This run uses the IHP SG13G2 PDK with a modified .lib file. The gates' delay, capacitance and power values were changed, so the results differ from those of the original IHP SG13G2. The other PDK files (.lef, .gds, wire RC) are unchanged.

==> config.mk <==
export PLATFORM = ihp-sg13g2
export DESIGN_NAME = fifo_wr_arbiter
export DESIGN_NICKNAME = d
export VERILOG_FILES = /design/src/rtl/fifo_wr_arbiter.sv
export SDC_FILE = /design/constraint.sdc
export NUM_CORES = 1
export LEC_CHECK = 0
export ABC_AREA = 1
export BUFFER_PORTS_ARGS = -buffer_cell sg13g2_buf_2
export CORE_MARGIN = 35
export CORE_UTILIZATION = 45
export CTS_CLUSTER_DIAMETER = 80
export DETAILED_ROUTE_END_ITERATION = 10
export LIB_FILES = /design/modified/sg13g2_stdcell_typ_1p20V_25C.lib
export PLACE_DENSITY = 0.67
export SLEW_MARGIN = 25
export SYNTH_ARGS = -nofsm -noshare
export SYNTH_HDL_FRONTEND = slang
export SYNTH_SLANG_ARGS = --single-unit
==> constraint.sdc <==
create_clock -name clk -period 3.66 [get_ports clk]
set_input_delay 0.183 -clock clk [delete_from_list [all_inputs] [get_ports clk]]
set_output_delay 0.183 -clock clk [all_outputs]
set_load 0.03 [all_outputs]
==> src/rtl/fifo_wr_arbiter.sv <==
// fifo_wr_arbiter: shares one synchronous-FIFO write port between N_REQ
// producers. Round-robin ownership with bounded bursts. Every word is confirmed
// through the FIFO's registered wr_ack/overflow response and is retried until it
// is accepted, so no producer word is lost or duplicated.
module fifo_wr_arbiter #(
  parameter int N_REQ      = 4,
  parameter int DATA_WIDTH = 16,
  parameter int MAX_BURST  = 4
) (
  input  logic                        clk,
  input  logic                        rst,
  input  logic [N_REQ-1:0]            req,
  input  logic [N_REQ*DATA_WIDTH-1:0] wdata,
  output logic [N_REQ-1:0]            grant,
  output logic [N_REQ-1:0]            done,
  output logic                        busy,
  output logic                        fifo_wr_en,
  output logic [DATA_WIDTH-1:0]       fifo_data_in,
  input  logic                        fifo_full,
  input  logic                        fifo_wr_ack,
  input  logic                        fifo_overflow
);

  localparam int PTR_W = $clog2(N_REQ);
  localparam int CNT_W = $clog2(MAX_BURST + 1);

  typedef enum logic [1:0] {
    IDLE  = 2'd0,
    WRITE = 2'd1,
    CHECK = 2'd2
  } state_t;

  state_t           state;
  logic [PTR_W-1:0] rr_ptr;
  logic [PTR_W-1:0] owner;
  logic [CNT_W-1:0] burst_cnt;
  logic             locked;
  logic             retry;

  logic [PTR_W-1:0] winner;
  logic             any_req;

  // Pointer increment with an explicit wrap, so N_REQ need not be a power of 2.
  function automatic logic [PTR_W-1:0] wrap_add(input logic [PTR_W-1:0] base,
                                                input int offs);
    int sum;
    sum = int'(base) + offs;
    if (sum >= N_REQ) sum = sum - N_REQ;
    return PTR_W'(sum);
  endfunction

  function automatic logic [N_REQ-1:0] to_onehot(input logic [PTR_W-1:0] idx);
    logic [N_REQ-1:0] vec;
    vec      = '0;
    vec[idx] = 1'b1;
    return vec;
  endfunction

  // Round-robin pick: first set req at or after rr_ptr. Scanning from the far
  // end down lets the nearest requester overwrite the farther ones.
  always_comb begin
    // NOTE: every output of a combinational block gets a default first, otherwise
    // paths that skip the assignment would infer a latch.
    winner  = '0;
    any_req = 1'b0;
    for (int k = N_REQ - 1; k >= 0; k--) begin
      if (req[wrap_add(rr_ptr, k)]) begin
        winner  = wrap_add(rr_ptr, k);
        any_req = 1'b1;
      end
    end
  end

  // done is a same-cycle echo of the FIFO acknowledge for the current owner.
  assign done = (state == CHECK && fifo_wr_ack) ? grant : '0;
  assign busy = (state != IDLE) || locked;

  // Arbitration FSM: IDLE picks/keeps an owner and latches its word, WRITE
  // pulses the FIFO enable, CHECK consumes the registered FIFO response.
  always_ff @(posedge clk or posedge rst) begin
    if (rst) begin
      // NOTE: sequential state uses non-blocking assignments so every register
      // samples pre-edge values regardless of statement order.
      state        <= IDLE;
      grant        <= '0;
      fifo_wr_en   <= 1'b0;
      fifo_data_in <= '0;
      rr_ptr       <= '0;
      owner        <= '0;
      burst_cnt    <= '0;
      locked       <= 1'b0;
      retry        <= 1'b0;
    end else begin
      fifo_wr_en <= 1'b0;
      case (state)
        IDLE: begin
          if (retry) begin
            // Re-send the rejected word already held in fifo_data_in.
            if (!fifo_full) begin
              state      <= WRITE;
              fifo_wr_en <= 1'b1;
            end
          end else if (locked) begin
            if (!req[owner]) begin
              grant     <= '0;
              locked    <= 1'b0;
              burst_cnt <= '0;
              rr_ptr    <= wrap_add(owner, 1);
            end else if (!fifo_full) begin
              fifo_data_in <= wdata[int'(owner)*DATA_WIDTH +: DATA_WIDTH];
              state        <= WRITE;
              fifo_wr_en   <= 1'b1;
            end
          end else if (any_req) begin
            // Ownership is taken even while the FIFO is full; the owner then
            // waits in the locked path until there is room.
            owner     <= winner;
            grant     <= to_onehot(winner);
            locked    <= 1'b1;
            burst_cnt <= '0;
            if (!fifo_full) begin
              fifo_data_in <= wdata[int'(winner)*DATA_WIDTH +: DATA_WIDTH];
              state        <= WRITE;
              fifo_wr_en   <= 1'b1;
            end
          end
        end

        WRITE: state <= CHECK;

        CHECK: begin
          state <= IDLE;
          if (fifo_wr_ack) begin
            // Ack wins even if overflow is also asserted.
            retry <= 1'b0;
            if (burst_cnt == CNT_W'(MAX_BURST - 1)) begin
              grant     <= '0;
              locked    <= 1'b0;
              burst_cnt <= '0;
              rr_ptr    <= wrap_add(owner, 1);
            end else begin
              burst_cnt <= burst_cnt + 1'b1;
              locked    <= 1'b1;
            end
          end else if (fifo_overflow) begin
            retry <= 1'b1;
          end else begin
            // No response at all is treated like a rejection.
            retry <= 1'b1;
          end
        end

        default: state <= IDLE;
      endcase
    end
  end

endmodule

==> ihp-sg13g2_excerpts/config.mk <==
# From ihp-sg13g2/config.mk (excerpt)
# A value set with ?= is a default, which the design's own settings replace.
export DONT_USE_CELLS += \
sg13g2_lgcp_1 \
sg13g2_sighold \
sg13g2_slgcp_1 \
sg13g2_dfrbp_2
export CORE_MARGIN ?= 17.5
export PLACE_DENSITY ?= 0.65
export MIN_ROUTING_LAYER    ?= Metal2
export MAX_ROUTING_LAYER    ?= Metal5
==> ihp-sg13g2_excerpts/tech.lef <==
# From ihp-sg13g2/lef/sg13g2_tech.lef (excerpt)
LAYER Metal2
  TYPE ROUTING ;
  DIRECTION VERTICAL ;
  PITCH 0.48 ;
  WIDTH 0.20 ;
END Metal2
LAYER Metal3
  TYPE ROUTING ;
  DIRECTION HORIZONTAL ;
  PITCH 0.42 ;
  WIDTH 0.20 ;
END Metal3
LAYER Metal4
  TYPE ROUTING ;
  DIRECTION VERTICAL ;
  PITCH 0.48 ;
  WIDTH 0.20 ;
END Metal4
LAYER Metal5
  TYPE ROUTING ;
  DIRECTION HORIZONTAL ;
  PITCH 0.42 ;
  WIDTH 0.20 ;
END Metal5
# From ihp-sg13g2/lef/sg13g2_stdcell.lef (excerpt)
SITE CoreSite
  CLASS CORE ;
  SIZE 0.48 BY 3.78 ;
END CoreSite
==> ihp-sg13g2_excerpts/setRC.tcl <==
# From ihp-sg13g2/setRC.tcl (excerpt)
# kohm/um and pF/um, for estimates until the routed wires are extracted.
set_layer_rc -layer Metal2 -resistance 2.53519E-03 -capacitance 1.69121E-04
set_layer_rc -layer Metal3 -resistance 1.54329E-03 -capacitance 1.82832E-04
set_layer_rc -layer Metal4 -resistance 6.31424E-04 -capacitance 1.66454E-04
set_layer_rc -layer Metal5 -resistance 6.84051E-04 -capacitance 8.57431E-05
set_wire_rc -signal -resistance 2.07259E-03 -capacitance 1.73072E-04
set_wire_rc -clock -resistance 2.48603E-03 -capacitance 1.44812E-04
==> ihp-sg13g2_excerpts/modified/cells.lib <==
/* modified .lib: these are not the original PDK's values */
/* Excerpt of the modified library that the flow read. It holds, for a selection of cell families,
   the type with the most instances after synthesis of the first run. Some cells of the worst setup
   path after layout of the first run are included. Delay tables are given for some arcs of that
   path, cut to the rows and columns near its slews and loads. Further tables are examples, with
   their first few index points only. Everything else is left out. */
/* /design/modified/sg13g2_stdcell_typ_1p20V_25C.lib (modified) */
library (sg13g2_stdcell_typ_1p20V_25C) {
  delay_model : table_lookup;
  capacitive_load_unit (1,pf);
  leakage_power_unit : "1pW";
  time_unit : "1ns";
  voltage_unit : "1V";
  input_threshold_pct_fall : 50;
  input_threshold_pct_rise : 50;
  nom_voltage : 1.2;
  output_threshold_pct_fall : 50;
  output_threshold_pct_rise : 50;
  slew_lower_threshold_pct_fall : 20;
  slew_lower_threshold_pct_rise : 20;
  slew_upper_threshold_pct_fall : 80;
  slew_upper_threshold_pct_rise : 80;
  power_lut_template (POWER_7x7ds1) {
    variable_1 : input_transition_time;
    variable_2 : total_output_net_capacitance;
  }
  lu_table_template (TIMING_DELAY_7x7ds1) {
    variable_1 : input_net_transition;
    variable_2 : total_output_net_capacitance;
  }
  power_lut_template (passive_POWER_7x1ds1) {
    variable_1 : input_transition_time;
  }
  cell (sg13g2_a21oi_1) {
    area : 9.072;
    cell_leakage_power : 73.2653;
    pin (Y) {
      direction : "output";
      function : "!((A1*A2)+B1)";
      max_capacitance : 0.3;
      timing () {
        related_pin : "A1";
        timing_sense : negative_unate;
        timing_type : combinational;
        cell_fall (TIMING_DELAY_7x7ds1) {
          index_1 ("0.0186, 0.0966");
          index_2 ("0.001, 0.0234");
          values ( \
            "0.0406718, 0.138305", \
            "0.0706916, 0.181576" \
          );
        }
      }
    }
    pin (A1) {
      direction : "input";
      capacitance : 0.00370712;
    }
    pin (A2) {
      direction : "input";
      capacitance : 0.00375087;
    }
    pin (B1) {
      direction : "input";
      capacitance : 0.0035403;
    }
  }
  cell (sg13g2_buf_1) {
    area : 7.2576;
    cell_leakage_power : 49.6426;
    pin (X) {
      direction : "output";
      function : "A";
      max_capacitance : 0.3;
      timing () {
        related_pin : "A";
        timing_sense : positive_unate;
        timing_type : combinational;
        cell_fall (TIMING_DELAY_7x7ds1) {
          index_1 ("0.0186, 0.0966, 0.174, 0.3294, 0.6408");
          index_2 ("0.001, 0.0234, 0.039, 0.0648");
          values ( \
            "0.0716697, 0.146732, 0.194173, 0.272228", \
            "0.116255, 0.193305, 0.240836, 0.318954", \
            "0.143373, 0.222311, 0.26999, 0.348316", \
            "0.180506, 0.264641, 0.312191, 0.390604", \
            "0.229391, 0.32269, 0.370287, 0.448514" \
          );
        }
      }
    }
    pin (A) {
      direction : "input";
      capacitance : 0.00301031;
    }
  }
  cell (sg13g2_dfrbpq_1) {
    area : 48.9888;
    cell_leakage_power : 270.573;
    pin (Q) {
      direction : "output";
      function : "IQ";
      max_capacitance : 0.3;
      timing () {
        related_pin : "CLK";
        timing_sense : non_unate;
        timing_type : rising_edge;
        cell_fall (TIMING_DELAY_7x7ds1) {
          index_1 ("0.0186, 0.0966");
          index_2 ("0.039, 0.0648, 0.108");
          values ( \
            "0.336349, 0.415185, 0.547105", \
            "0.388612, 0.467407, 0.599119" \
          );
        }
      }
    }
    pin (CLK) {
      direction : "input";
      capacitance : 0.00329592;
      internal_power () {
        rise_power (passive_POWER_7x1ds1) {
          index_1 ("0.0186, 0.0966");
          values ( \
            "0.0161283, 0.0155643" \
          );
        }
      }
    }
    pin (D) {
      direction : "input";
      capacitance : 0.00168935;
    }
    pin (RESET_B) {
      direction : "input";
      capacitance : 0.00605313;
    }
    ff (IQ,IQN) {
      clear : "RESET_B'";
      clocked_on : "CLK";
      next_state : "D";
    }
  }
  cell (sg13g2_inv_1) {
    area : 5.4432;
    cell_leakage_power : 32.7617;
    pin (Y) {
      direction : "output";
      function : "!(A)";
      max_capacitance : 0.3;
    }
    pin (A) {
      direction : "input";
      capacitance : 0.00369901;
    }
  }
  cell (sg13g2_inv_4) {
    area : 10.8864;
    pin (Y) {
      direction : "output";
      function : "!(A)";
      max_capacitance : 1.2;
      timing () {
        related_pin : "A";
        timing_sense : negative_unate;
        timing_type : combinational;
        cell_rise (TIMING_DELAY_7x7ds1) {
          index_1 ("0.0966, 0.174, 0.3294");
          index_2 ("0.001, 0.0936");
          values ( \
            "0.0307553, 0.125556", \
            "0.0375912, 0.158737", \
            "0.045495, 0.210071" \
          );
        }
      }
    }
    pin (A) {
      direction : "input";
      capacitance : 0.0144752;
    }
  }
  cell (sg13g2_nand2_1) {
    area : 7.2576;
    cell_leakage_power : 36.5605;
    pin (Y) {
      direction : "output";
      function : "!(A*B)";
      max_capacitance : 0.3;
      internal_power () {
        related_pin : "B";
        rise_power (POWER_7x7ds1) {
          index_1 ("0.0186, 0.0966");
          index_2 ("0.001, 0.0234");
          values ( \
            "0.00214833, 0.00231082", \
            "0.00198032, 0.00216089" \
          );
        }
      }
    }
    pin (A) {
      direction : "input";
      capacitance : 0.0032611;
    }
    pin (B) {
      direction : "input";
      capacitance : 0.00336528;
    }
  }
  cell (sg13g2_nand3b_1) {
    area : 12.7008;
    pin (Y) {
      direction : "output";
      function : "!(!A_N*B*C)";
      max_capacitance : 0.3;
      timing () {
        related_pin : "A_N";
        timing_sense : positive_unate;
        timing_type : combinational;
        cell_fall (TIMING_DELAY_7x7ds1) {
          index_1 ("0.0186, 0.0966");
          index_2 ("0.039, 0.0648");
          values ( \
            "0.307378, 0.461502", \
            "0.339225, 0.493611" \
          );
        }
      }
    }
    pin (A_N) {
      direction : "input";
      capacitance : 0.00251149;
    }
    pin (B) {
      direction : "input";
      capacitance : 0.00335959;
    }
    pin (C) {
      direction : "input";
      capacitance : 0.00337852;
    }
  }
  cell (sg13g2_nor2_1) {
    area : 7.2576;
    cell_leakage_power : 45.6079;
    pin (Y) {
      direction : "output";
      function : "!(A+B)";
      max_capacitance : 0.3;
      timing () {
        related_pin : "B";
        timing_sense : negative_unate;
        timing_type : combinational;
        cell_fall (TIMING_DELAY_7x7ds1) {
          index_1 ("0.0186, 0.0966");
          index_2 ("0.001, 0.0234, 0.039");
          values ( \
            "0.017551, 0.0589925, 0.0865688", \
            "0.0345572, 0.0958248, 0.125753" \
          );
        }
      }
      internal_power () {
        related_pin : "B";
        rise_power (POWER_7x7ds1) {
          index_1 ("0.0186, 0.0966, 0.174");
          index_2 ("0.001, 0.0234");
          values ( \
            "0.00319907, 0.00379743", \
            "0.00307961, 0.00343467", \
            "0.00330029, 0.003403" \
          );
        }
      }
    }
    pin (A) {
      direction : "input";
      capacitance : 0.0031319;
    }
    pin (B) {
      direction : "input";
      capacitance : 0.00300663;
    }
  }
  cell (sg13g2_o21ai_1) {
    area : 9.072;
    cell_leakage_power : 92.4472;
    pin (Y) {
      direction : "output";
      function : "!((A1+A2)*B1)";
      max_capacitance : 0.3;
      timing () {
        related_pin : "A1";
        timing_sense : negative_unate;
        timing_type : combinational;
        cell_rise (TIMING_DELAY_7x7ds1) {
          index_1 ("0.0186, 0.0966");
          index_2 ("0.001, 0.0234");
          values ( \
            "0.0695152, 0.232572", \
            "0.0991622, 0.266273" \
          );
        }
      }
    }
    pin (A1) {
      direction : "input";
      capacitance : 0.00360756;
    }
    pin (A2) {
      direction : "input";
      capacitance : 0.00357444;
    }
    pin (B1) {
      direction : "input";
      capacitance : 0.0034343;
    }
  }
  cell (sg13g2_xor2_1) {
    area : 14.5152;
    cell_leakage_power : 86.864;
    pin (X) {
      direction : "output";
      function : "(A^B)";
      max_capacitance : 0.3;
      timing () {
        related_pin : "A";
        timing_sense : non_unate;
        timing_type : combinational;
        cell_rise (TIMING_DELAY_7x7ds1) {
          index_1 ("0.0186, 0.0966");
          index_2 ("0.001, 0.0234");
          values ( \
            "0.0657733, 0.213547", \
            "0.0978204, 0.250619" \
          );
        }
      }
    }
    pin (A) {
      direction : "input";
      capacitance : 0.00649216;
    }
    pin (B) {
      direction : "input";
      capacitance : 0.00580324;
    }
  }
}
The following results are with the modified .lib, not the original.
# Word level (Yosys, flattened, before mapping)
# Cells that the tools add are included.
# totals
regBits	32
out_inout_bits	26
# op_classes
addsub	10
n_lt_le_gt_ge	12
n_eq_ne	13
shifts	2
muxes	71
bitwise_logic	3
reduce_logical	14
# ops
cell	n
$shiftx A64 B7 Y16	2
$mux W16	5
$mux W2	19
$mux W4	7
$mux W1	23
$lt A2 B3 Y1 const B	6
$mux W3	6
$ge A3 B3 Y1 const B	4
$reduce_and A6 Y1	2
$bmux W1 S2	5
$reduce_and A5 Y1	2
$sub A2 B1 Y2 const B	5
$ne A2 B2 Y1 const B	4
$ne A4 B4 Y1 const B	2
$pmux W2 S2	2
$pmux W4 S2	1
$add A2 B1 Y3 const B	2
$add A2 B2 Y3 const B	2
$ne A3 B3 Y1 const B	2
$pmux W3 S2	1
$reduce_bool A2 Y1	3
$ne A2 B1 Y1 const B	2
$reduce_and A4 Y1	1
$add A3 B1 Y3 const B	1
other kinds (13)	16

# Longest topological paths before layout
# Gate-level depths: netlist of the first run.
# depth
word_depth	17
ltp_mapped	19
mapped_depth_nobuf	17

# Least setup slack after synthesis of the first run
# OpenSTA, ideal clock, no wires.
# synth_timing
path_type	register to register
start	register rr_ptr[0]
end	register fifo_data_in[4]
t_arrival_ps	1332
setup_slack_ps	2169
path_stages_with_launch	19
path_buffers	3
period_less_slack_ps	1491
cell_sequence	dfrbpq_1 buf_8 inv_8 nor2_2 nor2_2 nor2_2 inv_1 nor2b_2 nor2b_1 nor2_2 buf_8 nand2_2 buf_8 nor2b_2 nor2_2 nor2b_1 nor2b_2 nor2b_2 inv_2
# synth_via
elab_chain_cells	13
# synth_rtl
item	line	rtl
start: declaration	34	logic [PTR_W-1:0] rr_ptr;
start signal: assignment	108	rr_ptr <= wrap_add(owner, 1);
start signal: assignment	140	rr_ptr <= wrap_add(owner, 1);
$add A2 B2 Y3	47	sum = int'(base) + offs;
$ge A3 B3 Y1 / $sub A2 B1 Y2 (equally long branches)	48	if (sum >= N_REQ) sum = sum - N_REQ;
$mux W2	48	
$bmux W1 S2	67	if (req[wrap_add(rr_ptr, k)]) begin
$mux W1 (implied by the code)	67	
$mux W2 (4 in series)	67	
$shiftx A64 B7 Y16	122	fifo_data_in <= wdata[int'(winner)*DATA_WIDTH +: DATA_WIDTH];
$mux W16	121	if (!fifo_full) begin
$mux W16	114	end else if (any_req) begin
$mux W16	103	end else if (locked) begin
end signal: assignment	110	fifo_data_in <= wdata[int'(owner)*DATA_WIDTH +: DATA_WIDTH];
end signal: assignment	122	
end: declaration	18	output logic [DATA_WIDTH-1:0] fifo_data_in,
# Parallel ways exist; a longest one is shown, timed or not. The select of a mux whose other input is x is not followed.
# A chain may end at the register's enable or synchronous reset.

# Worst setup path after layout of the first run
# layout_timing
start	register owner[0]
end	register fifo_data_in[14]
# layout_via
elab_chain_cells	4
# layout_rtl
item	line	rtl
start: declaration	35	logic [PTR_W-1:0] owner;
start signal: assignment	117	owner <= winner;
$shiftx A64 B7 Y16 / $bmux W1 S2 (equally long branches)	110, 104	
$mux W16 / $mux W1 (equally long branches)	109, 104	
$mux W16 / $ne A2 B1 Y1 (equally long branches)	--	
$mux W16 / $reduce_and A5 Y1 (equally long branches)	--	
# Parallel ways exist; a longest one is shown, timed or not. The select of a mux whose other input is x is not followed.

# Use of the excerpt's cells after synthesis of the first run
# synth_cell_usage
lib_cell	n	area_um2
nor2_1	92	667.7
inv_1	92	500.8
nand2_1	79	573.4
dfrbpq_1	32	1567.6
a21oi_1	25	226.8
o21ai_1	22	199.6
buf_1	12	87.1
xor2_1	1	14.5
nand3b_1	1	12.7
inv_4	1	10.9
other types (16)	171	1943.1
all cells	528	5804.2

# Slew, load and delay along the final worst setup path of the first run
# Extracted parasitics: loads include the wires, and delays are computed at the effective capacitance, not at the whole load.
# layout_launch
path_type	register to register
launch_clk_at_ns	0.3446
# layout_arcs
lib_cell	pins	edges	wire_delay_in_ns	input_transition_ns	load_cap_pF	cell_delay_ns	out_arrival_ns
dfrbpq_1	CLK->Q	rise->fall	0.0000	0.0620	0.0394	0.3664	0.7110
buf_1	A->X	fall->fall	0.0003	0.1734	0.0445	0.2864	0.9976
inv_4	A->Y	fall->rise	0.0002	0.1947	0.0482	0.1030	1.1009
nor2_1	B->Y	rise->fall	0.0002	0.0869	0.0073	0.0488	1.1500
nor3_1	C->Y	fall->rise	0.0001	0.0328	0.0055	0.0797	1.2298
nor2_1	A->Y	rise->fall	0.0001	0.0852	0.0135	0.0686	1.2984
inv_1	A->Y	fall->rise	0.0002	0.0498	0.0042	0.0383	1.3370
a21oi_1	A1->Y	rise->fall	0.0000	0.0301	0.0070	0.0720	1.4090
nand3b_1	A_N->Y	fall->fall	0.0000	0.0865	0.0438	0.3631	1.7722
buf_1	A->X	fall->fall	0.0008	0.3762	0.0207	0.2628	2.0357
buf_1	A->X	fall->fall	0.0002	0.1077	0.0374	0.2397	2.2757
nor2_1	B->Y	fall->rise	0.0006	0.1648	0.0037	0.0709	2.3472
nor2b_2	B_N->Y	rise->rise	0.0000	0.0583	0.0068	0.0921	2.4393
nor2b_2	A->Y	rise->fall	0.0001	0.0370	0.0042	0.0232	2.4625
inv_1	A->Y	fall->rise	0.0000	0.0204	0.0019	0.0233	2.4859
# layout_capture
t_arrival_ns	2.4859
t_required_ns	3.8528
setup_slack_ns	1.3670

The following results are with the modified .lib, not the original.
==> results.py, run 1 <==
metrics = {
    "placed_design": {
        "dp_cells": 640,
        "io_buffers": 97,
        "place.gp.congestion": 0.5487,
        "post_dp_cell_area_um2": 6646,
        "hpwl_um": 13100,
    },
    "setup_path": {
        "cp.required_ps": 3850,
        "path_delay_family": "buffers and inverters",
        "startpoint_type": "register",
        "worst-path-buf-inv": 6,
        "worstPathArrival_ps": 2490,
        "critPathMaxFanout": 8,
        "endpoint_kind": "register",
        "critical_path.cell_chain": "buf_1 -> inv_4 -> nor2_1 -> nor3_1 -> nor2_1 -> inv_1 -> a21oi_1 -> nand3b_1 -> buf_1 -> buf_1 -> nor2_1 -> nor2b_2 -> nor2b_2 -> inv_1",
        "cp_slowest_stage_delay_ps": 370,
        "critPathSlowestCell": "dfrbpq_1",
        "critPathKind": "reg -> reg",
    },
    "routing": {
        "routedWlPerCell_um": 24.06,
        "metal3_wirelength_um": 7438,
        "wl_metal4_um": 406,
        "antenna_left": 0,
        "drc": 0,
        "wl_metal2_um": 7772,
        "routed_via_density": 5.487,
        "drt_iter0_markers": 169,
        "dr_total_vias": 3561,
        "firstDrtPassIters": 4,
        "drt_wl_total_um": 15620,
    },
    "floorplan": {
        "row_count": 29,
        "taps": 0,
        "die_w_um": 183.6,
        "die_h_um": 183.6,
        "dieArea_um2": 33700,
        "initial_core_util": 0.4674,
        "ios": 99,
        "core-area_um2": 12420,
    },
    "timing": {
        "finalCritPeriodShare": 0.6265,
        "fin_setup_tns_ps": 0,
        "clock.fmax_mhz": 436.1,
        "clock_skew_ps": 9.370,
        "holdWs_ps": 117.4,
        "slew_headroom": 0.8380,
        "drv_slew": 0,
        "post-route-min-period_ps": 2293,
        "rsz0062_at_grt": "false",
        "drv_fanout": 0,
        "finalSetupViolations": 0,
        "report.final.hold_viol_count": 0,
        "tightest_slew_ps": 406.1,
    },
    "finish": {
        "area_growth_pct": 16.76,
        "diodes": 0,
        "final_cells": 649,
        "final_cell_area_um2": 6777,
        "n_fill_cell": 782,
        "layout_common_cells": "buf_2, inv_1, nor2_1, nand2_1, buf_1",
        "drive_above_1_share": 0.2589,
        "final_common_cell": "buf_2",
        "fin_nets": 724,
    },
    "grt": {
        "grt_max_degree": 9,
        "grt_pass1_vias": 3530,
        "grt_overflow": 0,
        "grt_usage": 0.06098,
        "antenna_found_initial": 0,
        "grt_pass1_wl_um": 23380,
    },
    "synthesis": {
        "ys_ff_latch": 32,
        "synth_area_leaders": "dfrbpq_1, nor2_1, nand2_1",
        "syn_area_um2": 5804,
        "yosysWarnings": 1,
        "synth.top_cell.area_share": 0.2701,
        "seq_area_frac_synth": 0.2701,
        "syn_nets": 601,
        "postSynthCellCount": 528,
        "synth_cell_types": 26,
        "syn_area_per_cell_um2": 10.99,
        "synth_top_area_cell": "dfrbpq_1",
    },
    "clocking": {
        "cts_resized": 0,
        "path_clk_slew_ps": 60,
        "clockBufferDepth": 2,
        "clockRootBuffer": "buf_4",
        "cts_setup_buffers": 0,
        "clkSinkCount": 32,
        "clkLatencyLatePin_ps": 350,
        "hold_buffers": 0,
        "htreeDepth": 3,
        "cts_buffers": 9,
        "cts_tree": "built",
    },
    "pwr": {
        "ir_worst_vdd_mv": 8.237,
        "power.total_mw": 3.041,
        "power_density_nw_per_um2": 448.7,
        "p_leak_nw": 170.7,
    },
    "flow_run": {
        "drv_cap": 0,
    },
    "status": {
        "status": "finished, final reports clean",
    },
    "hold_path": {
        "hp-class": "in -> reg",
    },
}
==> Yosys cell counts <==
cell type / count
inv_1: 92
nor2_1: 92
nand2_1: 79
nor2b_1: 37
nor3_1: 37
dfrbpq_1: 32
nor2b_2: 29
a21oi_1: 25
nor2_2: 22
o21ai_1: 22
a221oi_1: 16
buf_1: 12
buf_4: 6
buf_8: 6
a22oi_1: 3
buf_2: 3
inv_2: 3
nor3_2: 3
nand2_2: 2
a21oi_2: 1
inv_4: 1
inv_8: 1
nand2b_1: 1
nand3_1: 1
nand3b_1: 1
xor2_1: 1
==> metal layers <==
| metal | vias to the layer above | track usage | share of wire |
|---|---|---|---|
| Metal1 | 1888 | - | - |
| Metal2 | 1588 | 0.1443 | 0.50 |
| Metal3 | 85 | 0.1035 | 0.48 |
| Metal4 | 0 | 0 | 0.026 |
| Metal5 | - | 0 | 0 |
==> report_power, final <==
| group | switching (mW) | internal, mW |
|---|---|---|
| Sequential | 0.0715 | 0.978 |
| Clock | 0.103 | 0.109 |
| Combinational | 1.00 | 0.777 |
==> through the flow <==
stage | setup slack [ps] | util
2_1_floorplan | 2169 | -
3_3_place_gp | 1434 | 0.5352
3_5_place_dp | 1393 | 0.5352
4_1_cts | 1364 | 0.5457
5_1_grt | 1178 | 0.5457
6_report | 1367 | 0.5457
==> area by class of cell <==
type	instances	area (um2)	area share
sequential	32	1568	0.2313
multi-input combinational	372	3342	0.4932
clock buffer	9	130.6	0.01928
timing repair buffer	139	1185	0.1748
inverter	97	551.6	0.08139
==> registers in the layout, indices dropped and copies added (netlist names) <==
| signal | count |
|---|---|
| grant | 4 |
| retry | 1 |
| fifo_data_in | 16 |
| rr_ptr | 2 |
| owner | 2 |
| state | 2 |
| fifo_wr_en | 1 |
| locked | 1 |
| burst_cnt | 3 |
==> cell families (layout without fill, tap and decap cells) <==
| group | count (synthesis) | after routing | share of synthesized area |
|---|---|---|---|
| compound gates | 67 | 67 | 0.1216 |
| buf+inv | 124 | 245 | 0.1541 |
| flops | 32 | 32 | 0.2701 |
| xor+xnor | 1 | 1 | 0.002501 |
| simple gates | 304 | 304 | 0.4517 |
==> path summary, 6_finish.rpt <==
path / depth (start not counted) / endpoint / slack [ps] / from
max in group asynchronous: 5 / state[1]$_DFFE_PP0P_ / 2510 / rst
worst min-delay path: 4 / state[0]$_DFFE_PP0P_ / 120 / fifo_full
worst max-delay path: 14 / fifo_data_in[14]$_DFFE_PP0P_ / 1370 / owner[0]$_DFFE_PP0P_
min in group asynchronous: 2 / fifo_wr_en$_DFF_PP0_ / 230 / rst
worst min register to register: 1 / state[1]$_DFFE_PP0P_ / 370 / state[1]$_DFFE_PP0P_
worst max register to register: 14 / fifo_data_in[14]$_DFFE_PP0P_ / 1370 / owner[0]$_DFFE_PP0P_
==> worst register-to-register path, stage delays in order, from the launching register on <==
cell	delay, ps
dfrbpq_1	370
buf_1	290
inv_4	100
nor2_1	50
nor3_1	80
nor2_1	70
inv_1	40
a21oi_1	70
nand3b_1	360
buf_1	260
buf_1	240
nor2_1	70
nor2b_2	90
nor2b_2	20
inv_1	20
No activity file was read; power rests on OpenSTA's default activity.
==> inputs of run 2 (changes only) <==
- PLACE_DENSITY: 0.67 -> 0.7
- clock period: 3.66 -> 2 ns (I/O delays scaled with it)
The following results are with the modified .lib, not the original.
==> results.py, run 2 (synthesis gave the netlist of run 1 again) <==
metrics = {
    "setup_path": {
        "worstRegToRegCells": 16,
        "rr_startpoint": "rr_ptr[1]$_DFFE_PP0P_",
        "crit_start": "rr_ptr[1]$_DFFE_PP0P_",
        "endpoint_kind": "register",
        "r2r-end": "fifo_data_in[3]$_DFFE_PP0P_",
        "critPathMaxFanout": 8,
        "critPathKind": "reg -> reg",
        "cp.required_ps": 2190,
        "crit_end": "fifo_data_in[3]$_DFFE_PP0P_",
        "startpoint_type": "register",
        "r2r_slack_ps": 220,
        "worstPathArrival_ps": 1960,
    },
    "placed_design": {
        "io_buffers": 97,
        "hpwl_um": 13150,
        "place.gp.congestion": 0.5471,
    },
    "routing": {
        "routedWlPerCell_um": 24.05,
        "drt_wl_total_um": 15680,
        "routed_via_density": 5.465,
        "drt_iter0_markers": 124,
        "antenna_left": 0,
        "drc": 0,
        "firstDrtPassIters": 5,
        "dr_total_vias": 3563,
    },
    "timing": {
        "fin_setup_tns_ps": 0,
        "post-route-min-period_ps": 1776,
        "report.final.hold_viol_count": 0,
        "drv_slew": 0,
        "finalSetupViolations": 0,
        "finalCritPeriodShare": 0.8881,
        "clock_skew_ps": 11.54,
        "rsz0062_at_grt": "false",
        "tightest_slew_ps": 402.6,
        "drv_fanout": 0,
        "slew_headroom": 0.8394,
        "clock.fmax_mhz": 563.0,
    },
    "clocking": {
        "clkSinkCount": 32,
        "clockRootBuffer": "buf_4",
        "hold_buffers": 0,
        "cts_buffers": 9,
        "path_clk_slew_ps": 60,
        "cts_tree": "built",
        "htreeDepth": 3,
        "clockBufferDepth": 2,
        "clkLatencyLatePin_ps": 350,
    },
    "finish": {
        "drive_above_1_share": 0.2715,
        "layout_common_cells": "buf_2, inv_1, nor2_1, nand2_1",
        "area_growth_pct": 17.94,
        "final_common_cell": "buf_2",
        "largest_register_ffs": 16,
        "diodes": 0,
        "fin_nets": 727,
        "top_register": "fifo_data_in",
        "final_core_util": 0.5513,
        "reg.largest.list": "fifo_data_in (16), grant (4), burst_cnt (3)",
    },
    "flow_run": {
        "drv_cap": 0,
    },
    "floorplan": {
        "core-area_um2": 12420,
        "dieArea_um2": 33700,
        "die_h_um": 183.6,
        "initial_core_util": 0.4674,
        "die_w_um": 183.6,
        "taps": 0,
        "row_count": 29,
        "ios": 99,
    },
    "grt": {
        "grt_pass1_wl_um": 23340,
        "grt_usage": 0.06121,
        "antenna_found_initial": 0,
        "grt_max_degree": 9,
        "grt_overflow": 0,
        "grt_pass1_vias": 3506,
    },
    "hold_path": {
        "hp-class": "in -> reg",
    },
    "pwr": {
        "ir_worst_vdd_mv": 7.420,
        "p_leak_nw": 170.4,
        "power_density_nw_per_um2": 828.0,
    },
    "status": {
        "status": "finished, final reports clean",
    },
}
[run 2: worst min path at each step]
stage	slack [ps]	to	depth (start not counted)	start
global placement	340	state[1]$_DFFE_PP0P_	1	state[1]$_DFFE_PP0P_
floorplan	280	fifo_wr_en$_DFF_PP0_	3	fifo_full
detailed placement	340	state[1]$_DFFE_PP0P_	1	state[1]$_DFFE_PP0P_
global route	50	state[0]$_DFFE_PP0P_	4	fifo_full
CTS	20	state[0]$_DFFE_PP0P_	4	fifo_full
finish	30	state[0]$_DFFE_PP0P_	4	fifo_full
[run 2: what timing repair did]
item,4_1_cts,5_1_grt
endpoints found under the setup margin,0,13
resized for setup,0,1
setup buffers,0,0
[run 2: cell type report]
class	instances	area [um2]
fillers	762	5572
multi-input cells	372	3342
flip-flops and latches	32	1569
repair buffers	142	1252
inverters	97	551.6
clock buffers	9	130.6
[run 2: worst max-delay path, stage by stage, from the launching register on]
cell and delay (ps):
dfrbpq_1 340, inv_1 150, nor2_2 60, nor2_2 30, nor2_2 50, nor2_1 30, o21ai_1 60, nand2_2 140
inv_2 120, nand2_2 180, buf_2 200, nor2b_2 40, nor2_1 30, nor2b_1 60, nor2b_2 50, nor2b_2 30
inv_1 30
[run 2: power by group]
group / switching, mW / internal [mW]
Clock: 0.190 / 0.200
Sequential: 0.134 / 1.79
Combinational: 1.85 / 1.50
[run 2: per-stage QoR]
step           area [um2]  total power [mW]  setup slack (ps)  cells  hold WS, ps
3_3_place_gp         6713             5.238             190.1    643        339.7
6_report             6846             5.668             223.8    652        32.94
3_5_place_dp         6713             5.289             168.3    643        342.4
5_1_grt              6846             6.014             74.29    652        51.20
4_1_cts              6844             5.680             129.9    652        16.90
2_1_floorplan        5804             4.644             508.8    528        278.3
[run 2: layer usage]
| metal | wire [um] | part of all wire | track usage | up-vias |
|---|---|---|---|---|
| Metal3 | 7507 | 0.48 | 0.1051 | 108 |
| Metal2 | 7488 | 0.48 | 0.1393 | 1556 |
| Metal1 | - | - | - | 1896 |
| Metal4 | 662 | 0.042 | 0.004138 | 3 |
| Metal5 | 20 | 0.0013 | 0 | - |
==> inputs of run 3 (changes only) <==
- MAX_ROUTING_LAYER: not set -> Metal4
The following results are with the modified .lib, not the original.
==> results.py, run 3 (synthesis gave the netlist of run 1 again) <==
metrics = {
    "setup_path": {
        "r2r_slack_ps": 230,
        "crit_start": "rr_ptr[1]$_DFFE_PP0P_",
        "cp.required_ps": 2190,
        "critPathMaxFanout": 8,
        "path_delay_family": "simple AND/OR/NAND/NOR gates",
        "worstRegToRegCells": 16,
        "endpoint_kind": "register",
        "crit_end": "fifo_data_in[3]$_DFFE_PP0P_",
        "critPathKind": "reg -> reg",
        "rr_startpoint": "rr_ptr[1]$_DFFE_PP0P_",
        "worst-path-stages": 16,
        "critical_path.cell_chain": "inv_1 -> nor2_2 -> nor2_2 -> nor2_2 -> nor2_1 -> o21ai_1 -> nand2_2 -> inv_2 -> nand2_2 -> buf_2 -> nor2b_2 -> nor2_1 -> nor2b_1 -> nor2b_2 -> nor2b_2 -> inv_1",
        "worst-path-buf-inv": 4,
        "startpoint_type": "register",
        "r2r-end": "fifo_data_in[3]$_DFFE_PP0P_",
        "cp_slowest_stage_delay_ps": 340,
        "critPathSlowestCell": "dfrbpq_1",
        "worstPathArrival_ps": 1950,
    },
    "routing": {
        "routedWlPerCell_um": 24.02,
        "antenna_left": 0,
        "drc": 0,
        "dr_total_vias": 3518,
        "drt_iter0_markers": 131,
        "drt_wl_total_um": 15660,
        "firstDrtPassIters": 4,
        "routed_via_density": 5.396,
    },
    "clocking": {
        "cts_buffers": 9,
        "path_clk_slew_ps": 60,
        "clockBufferDepth": 2,
        "clockRootBuffer": "buf_4",
        "htreeDepth": 3,
        "clkLatencyLatePin_ps": 350,
        "cts_tree": "built",
        "clkSinkCount": 32,
    },
    "floorplan": {
        "core-area_um2": 12420,
        "initial_core_util": 0.4674,
        "taps": 0,
        "row_count": 29,
        "die_w_um": 183.6,
        "die_h_um": 183.6,
        "ios": 99,
        "dieArea_um2": 33700,
    },
    "finish": {
        "reg.largest.list": "fifo_data_in (16), grant (4), burst_cnt (3)",
        "layout_common_cells": "buf_2, inv_1, nor2_1, nand2_1",
        "fin_nets": 727,
        "top_register": "fifo_data_in",
        "area_growth_pct": 17.94,
        "drive_above_1_share": 0.2715,
        "final_cells": 652,
        "diodes": 0,
        "largest_register_ffs": 16,
        "n_fill_cell": 762,
        "final_common_cell": "buf_2",
    },
    "grt": {
        "grt_pass1_vias": 3538,
        "grt_max_degree": 9,
        "antenna_found_initial": 0,
        "grt_pass1_wl_um": 23380,
        "grt_overflow": 0,
        "grt_usage": 0.08451,
    },
    "timing": {
        "post-route-min-period_ps": 1768,
        "finalSetupViolations": 0,
        "finalCritPeriodShare": 0.8842,
        "drv_fanout": 0,
        "rsz0062_at_grt": "false",
        "fin_setup_tns_ps": 0,
        "clock.fmax_mhz": 565.5,
        "report.final.hold_viol_count": 0,
        "drv_slew": 0,
        "clock_skew_ps": 10.63,
        "tightest_slew_ps": 388.3,
        "slew_headroom": 0.8451,
    },
    "pwr": {
        "combPwrFrac": 0.591,
        "p_seq_frac": 0.340,
        "internal-power_mw": 3.497,
        "p_leak_nw": 170.4,
        "power.total_mw": 5.664,
        "power_density_nw_per_um2": 827.4,
        "clkPwrFrac": 0.068,
        "ir_worst_vdd_mv": 7.479,
        "p_sw_frac": 0.3825,
        "p_sw_mw": 2.167,
    },
    "placed_design": {
        "dp_cells": 643,
        "hpwl_um": 13150,
        "io_buffers": 97,
        "place.gp.congestion": 0.6807,
    },
    "status": {
        "status": "finished, final reports clean",
    },
    "flow_run": {
        "drv_cap": 0,
    },
    "hold_path": {
        "hp-class": "in -> reg",
    },
}
## run 3: cell counts in the layout (fill, tap and decap cells not counted)
Identical to the previous run, type by type.
## run 3: per-stage QoR
stage / utilization / cell area, um2 / setup slack, ps / hold WS (ps)
2_1_floorplan: - / 5804 / 508.8 / 278.3
3_3_place_gp: 0.5406 / 6713 / 190.1 / 339.7
3_5_place_dp: 0.5406 / 6713 / 168.3 / 342.4
4_1_cts: 0.5511 / 6844 / 129.9 / 16.90
5_1_grt: 0.5513 / 6846 / 78.79 / 51.20
6_report: 0.5513 / 6846 / 231.6 / 32.38
## run 3: how the worst min path moves through the flow
stage          slack [ps]              endpoint  cells past startpoint            startpoint
2_1_floorplan         280  fifo_wr_en$_DFF_PP0_                      3             fifo_full
3_3_place_gp          340  state[1]$_DFFE_PP0P_                      1  state[1]$_DFFE_PP0P_
3_5_place_dp          340  state[1]$_DFFE_PP0P_                      1  state[1]$_DFFE_PP0P_
4_1_cts                20  state[0]$_DFFE_PP0P_                      4             fifo_full
5_1_grt                50  state[0]$_DFFE_PP0P_                      4             fifo_full
6_report               30  state[0]$_DFFE_PP0P_                      4             fifo_full
## run 3: tightest hold or removal path, delay by kind of cell
family	cells	cell delay (ps)
AND/OR/NAND/NOR	2	120
buffers and inverters	2	110
## run 3: final cells by class
cell class | instances | area [um2] | share of cell area
clock buffer | 9 | 130.6 | 0.01908
multi-input combinational | 372 | 3342 | 0.4882
timing repair buffer | 142 | 1252 | 0.1829
inverter | 97 | 551.6 | 0.08057
sequential | 32 | 1569 | 0.2293
## run 3: timing repair
item	4_1_cts	5_1_grt
resized for setup	0	1
hold buffers	0	0
setup endpoints to repair	0	11
setup buffers	0	0
## run 3: per-layer routing
layer / wire length, um / GRT usage / up-vias
Metal5: 0 / - / -
Metal4: 694 / 0.004138 / 0
Metal3: 7442 / 0.1055 / 91
Metal2: 7524 / 0.1385 / 1533
Metal1: - / - / 1894
## run 3: power groups by stage
stage	registers, mW	clock network (mW)	logic (mW)
after floorplan	2.04	0	2.60
after global placement	1.94	0	3.29
after detailed placement	1.95	0	3.34
after CTS	1.93	0.398	3.36
after global routing	1.95	0.424	3.64
final	1.93	0.388	3.35
